===== src/rtl/pwm_cfg_sequencer.sv =====
// Shadow-register configuration front end for the PWM core: byte writes land in shadows and
// are committed on period boundaries, with an optional once-per-period duty ramp toward the target.
module pwm_cfg_sequencer #(
  parameter int               WIDTH      = 8,
  parameter logic [WIDTH-1:0] PERIOD_RST = 8'hFF
) (
  input  logic             clk,
  input  logic             rst_n,
  input  logic             ena,
  input  logic             wr_en,
  input  logic [1:0]       wr_addr,
  input  logic [WIDTH-1:0] wr_data,
  input  logic             period_end,
  output logic [WIDTH-1:0] period_o,
  output logic [WIDTH-1:0] duty_o,
  output logic             pwm_en_o,
  output logic             pending_o,
  output logic             ramping_o
);

  typedef enum logic [1:0] {ST_OFF, ST_RUN, ST_RAMP} state_t;

  state_t           state_reg, state_next;
  logic [1:0]       ctrl_reg, ctrl_next;
  logic [WIDTH-1:0] period_sh_reg, period_sh_next;
  logic [WIDTH-1:0] target_sh_reg, target_sh_next;
  logic [WIDTH-1:0] step_sh_reg, step_sh_next;
  logic             pending_reg, pending_next;
  logic [WIDTH-1:0] period_reg, period_next;
  logic [WIDTH-1:0] duty_reg, duty_next;
  logic             pwm_en_reg, pwm_en_next;

  function automatic logic [WIDTH-1:0] clamp(input logic [WIDTH-1:0] v, input logic [WIDTH-1:0] lim);
    return (v > lim) ? lim : v;
  endfunction

  logic             wr;
  logic [WIDTH-1:0] eff_target, step_eff, ramp_raw, ramp_duty, hold_duty;
  logic [WIDTH:0]   duty_ext, tgt_ext, step_ext, up_sum, dn_reach;

  assign wr         = ena & wr_en;
  assign eff_target = clamp(target_sh_reg, period_sh_reg);
  assign step_eff   = (step_sh_reg == '0) ? {{(WIDTH-1){1'b0}}, 1'b1} : step_sh_reg;
  assign duty_ext   = {1'b0, duty_reg};
  assign tgt_ext    = {1'b0, eff_target};
  assign step_ext   = {1'b0, step_eff};
  // One extra bit keeps both the overshoot and undershoot tests free of wrap-around.
  assign up_sum     = duty_ext + step_ext;
  assign dn_reach   = tgt_ext + step_ext;
  assign hold_duty  = clamp(duty_reg, period_sh_reg);

  always_comb begin
    ramp_raw = eff_target;
    if (duty_ext < tgt_ext)
      ramp_raw = (up_sum >= tgt_ext) ? eff_target : up_sum[WIDTH-1:0];
    else if (duty_ext > tgt_ext)
      ramp_raw = (dn_reach >= duty_ext) ? eff_target : (duty_reg - step_eff);
    ramp_duty = clamp(ramp_raw, period_sh_reg);
  end

  always_comb begin
    state_next     = state_reg;
    ctrl_next      = ctrl_reg;
    period_sh_next = period_sh_reg;
    target_sh_next = target_sh_reg;
    step_sh_next   = step_sh_reg;
    pending_next   = pending_reg | wr;
    period_next    = period_reg;
    duty_next      = duty_reg;
    pwm_en_next    = pwm_en_reg;

    if (wr) begin
      case (wr_addr)
        2'd0:    ctrl_next      = wr_data[1:0];
        2'd1:    period_sh_next = wr_data;
        2'd2:    target_sh_next = wr_data;
        default: step_sh_next   = wr_data;
      endcase
    end

    // Commits always read the pre-write shadows; a same-cycle write only keeps pending set.
    if (ena) begin
      case (state_reg)
        ST_OFF: begin
          if (pending_reg) begin
            period_next  = period_sh_reg;
            pwm_en_next  = ctrl_reg[0];
            duty_next    = ctrl_reg[1] ? '0 : eff_target;
            pending_next = wr;
            if (!ctrl_reg[0]) begin
              state_next = ST_OFF;
            end else if (ctrl_reg[1]) begin
              state_next   = ST_RAMP;
              pending_next = wr | (eff_target != '0);
            end else begin
              state_next = ST_RUN;
            end
          end
        end
        ST_RUN: begin
          if (period_end && pending_reg) begin
            period_next  = period_sh_reg;
            pwm_en_next  = ctrl_reg[0];
            pending_next = wr;
            if (!ctrl_reg[0]) begin
              duty_next  = '0;
              state_next = ST_OFF;
            end else if (ctrl_reg[1]) begin
              duty_next    = hold_duty;
              state_next   = ST_RAMP;
              pending_next = wr | (hold_duty != eff_target);
            end else begin
              duty_next = eff_target;
            end
          end
        end
        ST_RAMP: begin
          if (period_end) begin
            period_next  = period_sh_reg;
            pwm_en_next  = ctrl_reg[0];
            pending_next = wr;
            if (!ctrl_reg[0]) begin
              duty_next  = '0;
              state_next = ST_OFF;
            end else if (!ctrl_reg[1]) begin
              duty_next  = eff_target;
              state_next = ST_RUN;
            end else begin
              duty_next = ramp_duty;
              if (ramp_duty == eff_target && !wr)
                state_next = ST_RUN;
              else
                pending_next = 1'b1;
            end
          end
        end
        default: state_next = ST_OFF;
      endcase
    end
  end

  always_ff @(posedge clk or negedge rst_n) begin
    if (!rst_n) begin
      state_reg     <= ST_OFF;
      ctrl_reg      <= 2'b00;
      period_sh_reg <= PERIOD_RST;
      target_sh_reg <= '0;
      step_sh_reg   <= {{(WIDTH-1){1'b0}}, 1'b1};
      pending_reg   <= 1'b0;
      period_reg    <= PERIOD_RST;
      duty_reg      <= '0;
      pwm_en_reg    <= 1'b0;
    end else begin
      state_reg     <= state_next;
      ctrl_reg      <= ctrl_next;
      period_sh_reg <= period_sh_next;
      target_sh_reg <= target_sh_next;
      step_sh_reg   <= step_sh_next;
      pending_reg   <= pending_next;
      period_reg    <= period_next;
      duty_reg      <= duty_next;
      pwm_en_reg    <= pwm_en_next;
    end
  end

  assign period_o  = period_reg;
  assign duty_o    = duty_reg;
  assign pwm_en_o  = pwm_en_reg;
  assign pending_o = pending_reg;
  assign ramping_o = (state_reg == ST_RAMP);

endmodule


===== config.mk =====
export PLATFORM = ihp-sg13g2
export DESIGN_NAME = pwm_cfg_sequencer
export DESIGN_NICKNAME = d
export VERILOG_FILES = /design/src/rtl/pwm_cfg_sequencer.sv
export SDC_FILE = /design/constraint.sdc
export NUM_CORES = 1
export LEC_CHECK = 0
export ABC_AREA = 1
export BUFFER_PORTS_ARGS = -buffer_cell sg13g2_buf_4
export CELL_PAD_IN_SITES_DETAIL_PLACEMENT = 0
export CELL_PAD_IN_SITES_GLOBAL_PLACEMENT = 1
export CORE_AREA = 20 20 151 154
export DETAILED_ROUTE_END_ITERATION = 8
export DIE_AREA = 0 0 171 174
export GPL_TIMING_DRIVEN = 0
export PLACE_DENSITY_LB_ADDON = 0.1
export SLEW_MARGIN = 15
export SYNTH_ARGS = -nofsm -noshare
export SYNTH_HDL_FRONTEND = slang
export SYNTH_SLANG_ARGS = --single-unit

===== constraint.sdc =====
create_clock -name clk -period 8.7 [get_ports clk]
set_input_delay 1.74 -clock clk [delete_from_list [all_inputs] [get_ports clk]]
set_output_delay 1.74 -clock clk [all_outputs]
set_load 0.02 [all_outputs]

==> results of run 1 <==
power by group:
group	internal [W]	total, W	switching (W)
combinational	0.000434	0.00117	0.000735
clock	0.0000388	0.0000874	0.0000482
sequential	0.000370	0.000395	0.0000255
total	0.000842	0.00165	0.000809
per-stage QoR:
step           instance area (µm²)  utilization, %  std cells
6_report                      9340            55.7        828
5_1_grt                       9340            55.7        828
4_1_cts                       9340            55.7        828
3_5_place_dp                  9200            54.8        817
3_3_place_gp                  9030            53.8        794
2_1_floorplan                 8550               -        761
final cells by class:
| class | instances | area share, % |
|---|---|---|
| multi-input combinational | 583 | 57.1 |
| sequential | 46 | 24.1 |
| timing repair buffer | 56 | 6.92 |
| inverter | 97 | 6.06 |
| buffer | 35 | 4.33 |
| clock buffer | 9 | 1.40 |
| clock inverter | 2 | 0.117 |
worst paths after layout:
kind | depth (start not counted) | end | slack [ps] | from
setup / recovery | 48 | state_reg[1]$_DFFE_PN0P_ | 3690 | period_sh_reg[7]$_DFFE_PN1P_
hold / removal | 2 | target_sh_reg[4]$_DFFE_PN0P_ | 320 | target_sh_reg[4]$_DFFE_PN0P_
setup reg to reg | 48 | state_reg[1]$_DFFE_PN0P_ | 3690 | period_sh_reg[7]$_DFFE_PN1P_
hold reg to reg | 2 | target_sh_reg[4]$_DFFE_PN0P_ | 320 | target_sh_reg[4]$_DFFE_PN0P_
max in group asynchronous | 4 | step_sh_reg[0]$_DFFE_PN1P_ | 6230 | rst_n
min in group asynchronous | 2 | step_sh_reg[6]$_DFFE_PN0P_ | 1900 | rst_n
routing by layer:
| layer | part of all wire (%) | up-vias | GRT usage, % |
|---|---|---|---|
| Metal5 | 0.12 | - | 0 |
| Metal1 | - | 2614 | - |
| Metal4 | 5.1 | 3 | 0 |
| Metal2 | 53 | 2259 | 24.4 |
| Metal3 | 42 | 170 | 13.6 |
critical path: cells and delay by family, from the launching register on:
family | cells | cell delay, ps
AOI/OAI and AO/OA | 6 | 810
and+or+nand+nor | 32 | 2550
DFF | 1 | 200
buffers and inverters | 10 | 1310
cell usage after synthesis, types with 8 or more instances:
| cell type | instances |
|---|---|
| a21oi_1 | 26 |
| buf_4 | 8 |
| dfrbpq_1 | 46 |
| nand3_1 | 57 |
| nand2_2 | 52 |
| xnor2_1 | 33 |
| buf_1 | 16 |
| nor2_2 | 8 |
| xor2_1 | 8 |
| nor2_1 | 60 |
| inv_1 | 88 |
| nand2_1 | 179 |
| o21ai_1 | 94 |
| a22oi_1 | 17 |
| nand2b_1 | 8 |
cell families (layout without fill, tap and decap cells):
logic type,Yosys count,after routing
buffers and inverters,132,199
AOI/OAI and AO/OA,145,145
and+or+nand+nor,397,397
xor gates and xnor gates,41,41
DFF,46,46
==> flow_summary.toml, run 1 <==
[finish]
final_cell_mix = "179 x nand2_1, 94 x o21ai_1, 90 x inv_1"
layout-drive-gt1-share_pct = 16.8
multi_input_area_um2 = 5330
fillers = 1040
area_growth_pct = 9.21
final_nets = 843
seqCellArea_um2 = 2250
num_antenna_cells = 0
final_common_cell = "nand2_1"

[routing]
ant_nets = 0
drc_errors = 0
wire_per_inst_um = 24.2
first_iter_violations = 300
wl_metal3_um = 8320
drt_first_pass_iters = 4
route.metal4.wl_um = 1020
routedLengthmetal2_um = 10700
routed_via_density = 6.09
drt_wl_total_um = 20100
vias = 5046

[logic_synthesis]
synth.avg_cell_area_um2 = 11.2
synth-xor-area-share_pct = 6.96
yosysTopAreaCell = "dfrbpq_1"
synth-compound-area-share_pct = 16.2
synth.ff_latch_count = 46
seq_area_frac_synth_pct = 26.3
muxShareOfSynthArea_pct = 0
synth_comb_area_leader = "simple AND/OR/NAND/NOR gates"
synth.net_count = 776
yosys.area_share.simple_pct = 39.1
synth_cell_types = 32
syn_area_um2 = 8550
synthTopCellsByArea = "dfrbpq_1 26%, nand2_1 15%, o21ai_1 10%, nand2_2 6.6%, nand3_1 6.0%"
synthCells = 761
synth_ff_type = "dfrbpq_1"
yosys_warnings = 1
netlist.area_leader.share_pct = 26.3

[sta]
rsz0062_at_grt = "no"
slew_violations = 0
worst_pin_slew_ps = 397
drv_fanout = 0
layout_setup_ws_ps = 3690
period_minus_slack_ps = 5010
fin_crit_sh_pct = 57.6
hold_violations = 0
max_slew_margin_pct = 84.2
final.setup.tns_ps = 0
finClkSkew_ps = 5.91
max_freq_ghz = 0.200
holdWs_ps = 315
setup_viol = 0

[power_and_ir_drop]
design_power_total_w = 0.00165
ir_worst_vdd_mv = 9.12
p_per_area_nw_per_um2 = 177
leakagePower_nw = 499

[clock_tree]
htreeDepth = 3
clockRootBuffer = "buf_4"
clk_pin_slew_ps = 50
holdBufCountCts = 0
clk_path_buf_depth = 2
cts_made_buffers = 9
cts.sinks = 46
cts_setup_buffers = 0
clk_latency_ps = 230
post_cts_resized = 0
cts_tree = "built"

[outcome]
status = "complete, no violations"

[global_routing]
overflow = 0
track_usage_pct = 9.20
grt_max_degree = 9
grt_pass1_wl_um = 31400
grt_pass1_vias = 4727
antenna_found_initial = 0

[worst_setup_path]
cp_common_cell = "nand2_2"
path_class = "reg -> reg"
critPathRequiredTime_ps = 8790
worst_setup_path_end_kind = "flip-flop"
start_kind = "flip-flop"
critPathSlowestCell = "a21oi_2"
max_stage_delay_ps = 240
crit_arrival_ps = 5100
cp_max_fo = 8

[die]
rows = 34
die_y_um = 174
core_region_area_um2 = 16800
dieArea_um2 = 29800
io_pins = 34
die_w_um = 171
taps = 0
initial_core_util_pct = 51.0

[placement]
dp_slack_ps = 3750
dp_hpwl_um = 16800
place_congestion = 0.490
port_buffers = 33

[flow_run]
maxCapViolCount = 0

[hold_path]
worstHoldPathType = "reg -> reg"
No activity file was read; power rests on OpenSTA's default activity.
==> run 2: changes to the inputs <==
Settings changed: ABC_AREA 1 to 0, CORE_AREA 20 20 151 154 to 20 20 170 173, DIE_AREA 0 0 171 174 to 0 0 190 193.
Clock period 8.7 ns to 4.5 ns, I/O delays scaled along.
==> run 2 against run 1 <==
Compared with the run above:
- utilization is 2.0 points lower
- combinational power rose to 2.7 times the previous value
- sequential share of layout area is 5.1 points lower
- fmax up 16%
- clock power grew to 2.9 times the previous value
- wire length rose by 46%
- non-clock buffer count is 138 higher
- clock-buffer cell count unchanged
==> flow_summary.toml, run 2 <==
[finish]
final_nets = 982
num_antenna_cells = 0
fin_area_um2 = 11800
seqCellArea_um2 = 2260
fillers = 1381
multi_input_area_um2 = 6520
final_util_pct = 53.6
area_growth_pct = 21.6
final_cell_mix = "139 x buf_1, 103 x o21ai_1, 101 x nand2_1"
layout-drive-gt1-share_pct = 14.5
final_common_cell = "buf_1"

[worst_setup_path]
critPathRequiredTime_ps = 4560
path_class = "reg -> reg"
critPathSlowestCell = "o21ai_1"
cp_num_buf_inv = 9
crit_arrival_ps = 4370
cp_max_fo = 8
cp_common_cell = "o21ai_1"
start_kind = "flip-flop"
max_stage_delay_ps = 250
critPathTopFamily = "compound AO/OA/AOI/OAI gates"
worst_setup_path_end_kind = "flip-flop"

[die]
dieArea_um2 = 36700
die_y_um = 193
core_region_area_um2 = 22100
rows = 39
io_pins = 34
taps = 0
die_w_um = 190
initial_core_util_pct = 44.1

[placement]
port_buffers = 33
placed_cell_area_um2 = 10600
dp_hpwl_um = 23400
dp_slack_ps = -1010
place_congestion = 0.510

[clock_tree]
cts_made_buffers = 9
clk_pin_slew_ps = 30
clk_path_buf_depth = 2
htreeDepth = 3
clockRootBuffer = "buf_8"
cts.sinks = 46
cts_tree = "built"
holdBufCountCts = 0
clk_latency_ps = 180

[logic_synthesis]
yosysTopAreaCell = "dfrbpq_1"
yosys_warnings = 1
synth.net_count = 816
synth_comb_area_leader = "compound AO/OA/AOI/OAI gates"
synth_cell_types = 36
synth_common_cells = "103 x nand2_1, 103 x o21ai_1, 72 x nor2_1"
synth.avg_cell_area_um2 = 12.2
yosys.area_share.simple_pct = 25.8
synth_ff_type = "dfrbpq_1"
synthCells = 801
synthTopCellsByArea = "dfrbpq_1 23%, o21ai_1 9.6%, nand2_1 7.7%, a21oi_1 6.5%, xnor2_1 5.7%"
seq_area_frac_synth_pct = 23.2
syn_area_um2 = 9730
synth-xor-area-share_pct = 7.46
synth.ff_latch_count = 46
muxShareOfSynthArea_pct = 6.00
netlist.area_leader.share_pct = 23.2
synth-compound-area-share_pct = 26.5

[sta]
max_slew_margin_pct = 80.4
slew_violations = 0
worst_pin_slew_ps = 493
period_minus_slack_ps = 4310
layout_setup_ws_ps = 190
drv_fanout = 0
hold_violations = 0
max_freq_ghz = 0.232
finClkSkew_ps = 4.16
setup_viol = 0
fin_crit_sh_pct = 95.8
final.setup.tns_ps = 0

[power_and_ir_drop]
design_power_total_w = 0.00418
ir_worst_vdd_mv = 15.6
p_per_area_nw_per_um2 = 353
p_comb_share_pct = 76.0
leakagePower_nw = 694
seqPwrFrac_pct = 17.9
p_int_w = 0.00229
clkPwrFrac_pct = 6.1
switching_share_pct = 45.2
p_sw_w = 0.00189

[routing]
wire_per_inst_um = 30.2
routed_via_density = 6.75
ant_nets = 0
vias = 6530
drc_errors = 0
drt_wl_total_um = 29200
drt_first_pass_iters = 5
first_iter_violations = 539

[global_routing]
track_usage_pct = 10.4
grt_pass1_vias = 5993
grt_max_degree = 9
antenna_found_initial = 0
grt_pass1_wl_um = 42900
overflow = 0

[hold_path]
worstHoldPathType = "reg -> reg"

[outcome]
status = "complete, no violations"

[flow_run]
maxCapViolCount = 0
## run 2: changes by cell type after synthesis, sizes merged, moves of 10 or more
cell	change
nand2	-127
inv	-44
a21oi	+43
buf	+39
nand3	-34
mux2	+32
a221oi	+25
a21o	+23
nor3	+17
or2	+13
and2	+10
## run 2: routing by layer
metal   track usage [%]  vias up  wire length (µm)
Metal4            0.447        4              1780
Metal3             16.2      351             12900
Metal1                -     3142                 -
Metal2             26.1     3033             14500
Metal5                0        -                 9
## run 2: repair_timing
action,in CTS,in global routing
pin swaps,18,44
setup buffers,19,59
resized for setup,36,55
endpoints found under the setup margin,10,7
## run 2: power groups by stage
stage | Combinational (W) | Clock (W) | Sequential (W)
detailed placement | 0.00263 | 0 | 0.000753
global route | 0.00342 | 0.000272 | 0.000757
global placement | 0.00252 | 0 | 0.000747
floorplan | 0.00188 | 0 | 0.000760
finish | 0.00317 | 0.000256 | 0.000748
CTS | 0.00280 | 0.000257 | 0.000748
## run 2: logic make-up after synthesis
family                 after synthesis
AO/OA/AOI/OAI                      251
XOR/XNOR                            50
buffers and inverters              127
flip-flops                          46
multiplexers                        32
AND/OR/NAND/NOR                    295
## run 2: layout make-up
| cell class | count | share of cell area (%) |
|---|---|---|
| clock inverters | 2 | 0.0919 |
| multi-input cells | 628 | 55.1 |
| flip-flops and latches | 46 | 19.1 |
| plain buffers | 68 | 6.44 |
| clock buffers | 9 | 1.79 |
| inverters | 53 | 2.56 |
| repair buffers | 161 | 15.0 |
## run 2: metrics by stage
stage	hold WS, ps	cells
final	294	967
after global routing	321	967
after CTS	299	917
after detailed placement	290	887
after global placement	281	834
after floorplan	273	801
## run 2: path summary, 6_finish.rpt
check / cells after the start / to / start / slack [ps]
hold / removal: 2 / pwm_en_o$_DFFE_PN0P_ / pwm_en_o$_DFFE_PN0P_ / 290
min in group asynchronous: 1 / step_sh_reg[5]$_DFFE_PN0P_ / rst_n / 910
setup / recovery: 32 / state_reg[0]$_DFFE_PN0P_ / period_sh_reg[5]$_DFFE_PN1P_ / 190
setup reg to reg: 32 / state_reg[0]$_DFFE_PN0P_ / period_sh_reg[5]$_DFFE_PN1P_ / 190
hold reg to reg: 2 / pwm_en_o$_DFFE_PN0P_ / pwm_en_o$_DFFE_PN0P_ / 290
max in group asynchronous: 4 / step_sh_reg[0]$_DFFE_PN1P_ / rst_n / 2940
## run 2: worst reg2reg max path, delay by kind of cell (launching register included)
kind                      cells  stage delay (ps)
DFF                           1              190
xor gates and xnor gates      1              120
and+or+nand+nor               9             1130
buffers and inverters         9              910
muxes                         2              220
AOI/OAI and AO/OA            11             1630
==> run 3: changes to the inputs <==
Settings changed: BUFFER_PORTS_ARGS -buffer_cell sg13g2_buf_4 to unset, CORE_AREA 20 20 170 173 to 20 20 167 170, DIE_AREA 0 0 190 193 to 0 0 187 190, DONT_BUFFER_PORTS set to 1.
==> run 3 against run 2 <==
Compared with the run above:
- largest cell class unchanged
- clock-buffer cell count unchanged
- die area decreased by 3.1%
- via count decreased by 3.4%
- critical endpoint unchanged
- sequential power increased by 2.8%
- power decreased by 4.7%
- hold slack improved by 28 ps
- clock power decreased by 2%
- global-route usage decreased by 0.071 points
- wire length decreased by 4.1%
- first-iteration DRC count increased by 2.0%
- sequential share of layout area increased by 1.3 points
==> flow_summary.toml, run 3 (synthesis results as in run 2) <==
[clock_tree]
clk_latency_ps = 180
cts_tree = "built"
cts.sinks = 46
clk_pin_slew_ps = 30
cts_made_buffers = 9
clockRootBuffer = "buf_8"
htreeDepth = 3
clk_path_buf_depth = 2

[finish]
final_nets = 927
area_growth_pct = 13.8
fin_area_um2 = 11100
layout-drive-gt1-share_pct = 10.9
final_cell_mix = "119 x buf_1, 103 x o21ai_1, 102 x nand2_1"
layoutNonFillerInstCount = 912
num_antenna_cells = 0
final_common_cell = "buf_1"

[power_and_ir_drop]
ir_worst_vdd_mv = 8.17
p_per_area_nw_per_um2 = 359
leakagePower_nw = 667
design_power_total_w = 0.00398

[sta]
finClkSkew_ps = 1.93
max_slew_margin_pct = 81.9
layout_setup_ws_ps = 182
period_minus_slack_ps = 4320
slew_violations = 0
drv_fanout = 0
setup_viol = 0
holdWs_ps = 322
fin_crit_sh_pct = 96.0
worst_pin_slew_ps = 454
hold_violations = 0
max_freq_ghz = 0.232

[flow_run]
maxCapViolCount = 0

[worst_setup_path]
crit_arrival_ps = 4380
cp_max_fo = 8
path_class = "reg -> reg"
max_stage_delay_ps = 210
cp_common_cell = "buf_2"
cp_num_buf_inv = 10
critPathSlowestCell = "a221oi_1"
start_kind = "flip-flop"
worst_setup_path_end_kind = "flip-flop"
critPathTopFamily = "simple AND/OR/NAND/NOR gates"
critPathRequiredTime_ps = 4560

[global_routing]
antenna_found_initial = 0
grt_pass1_wl_um = 40900
overflow = 0
track_usage_pct = 10.3
grt_pass1_vias = 5743
grt_max_degree = 47

[die]
initial_core_util_pct = 46.3
core_region_area_um2 = 21000
io_pins = 34
die_w_um = 187
taps = 0
dieArea_um2 = 35500
rows = 38
die_y_um = 190

[routing]
first_iter_violations = 550
wire_per_inst_um = 30.7
vias = 6310
drt_wl_total_um = 28000
routed_via_density = 6.92
drc_errors = 0
ant_nets = 0
drt_first_pass_iters = 4

[placement]
placed_cell_area_um2 = 10100
dp_slack_ps = -995
port_buffers = 0
dp_cells = 846
dp_hpwl_um = 22500
place_congestion = 0.505

[hold_path]
worstHoldPathType = "reg -> reg"

[outcome]
status = "complete, no violations"
run 3: layout make-up:
class	count	area, µm²
Timing Repair Buffer	103	1000
Clock inverter	2	10.9
Buffer	71	800
Sequential cell	46	2260
Clock buffer	9	212
Multi-Input combinational cell	628	6500
Inverter	53	298
Fill cell	1313	9960
run 3: what timing repair did:
action / 4_1_cts / 5_1_grt
setup buffers: 15 / 43
gates resized for setup: 33 / 36
setup endpoints to repair: 10 / 6
pin swaps: 14 / 39
gates cloned: 0 / 0
hold buffers: 0 / 0
run 3: worst paths after layout:
check | from | to | slack (ps) | cells after the start
min in group asynchronous | rst_n | period_o[5]$_DFFE_PN1P_ | 820 | 0
setup reg to reg | step_sh_reg[4]$_DFFE_PN0P_ | state_reg[0]$_DFFE_PN0P_ | 180 | 32
hold reg to reg | step_sh_reg[0]$_DFFE_PN1P_ | step_sh_reg[0]$_DFFE_PN1P_ | 320 | 2
max in group asynchronous | rst_n | target_sh_reg[1]$_DFFE_PN0P_ | 3630 | 0
setup / recovery | step_sh_reg[4]$_DFFE_PN0P_ | state_reg[0]$_DFFE_PN0P_ | 180 | 32
hold / removal | step_sh_reg[0]$_DFFE_PN1P_ | step_sh_reg[0]$_DFFE_PN1P_ | 320 | 2
run 3: layer usage:
layer / track usage [%] / up-vias / routed length, µm
Metal2: 25.2 / 2971 / 13800
Metal5: 0 / - / 9
Metal3: 16.4 / 295 / 12400
Metal4: 0.360 / 4 / 1760
Metal1: - / 3040 / -
run 3: power by group:
group	internal, W	switching (W)	total, W
Clock	0.000148	0.000103	0.000252
Sequential	0.000712	0.0000568	0.000769
Combinational	0.00129	0.00167	0.00296
Total	0.00215	0.00183	0.00398
run 3: tightest hold or removal path: cells and delay by family, from the launching register on:
| kind | cells | cell delay [ps] |
|---|---|---|
| compound gates | 1 | 40 |
| flops | 1 | 200 |
| simple gates | 1 | 50 |
run 3: metrics by stage:
step	utilization [%]	TNS [ps]
after detailed placement	47.8	-6790
after floorplan	-	0
final	52.7	0
after global placement	46.3	0
after CTS	50.1	0
after global routing	52.7	-77.1
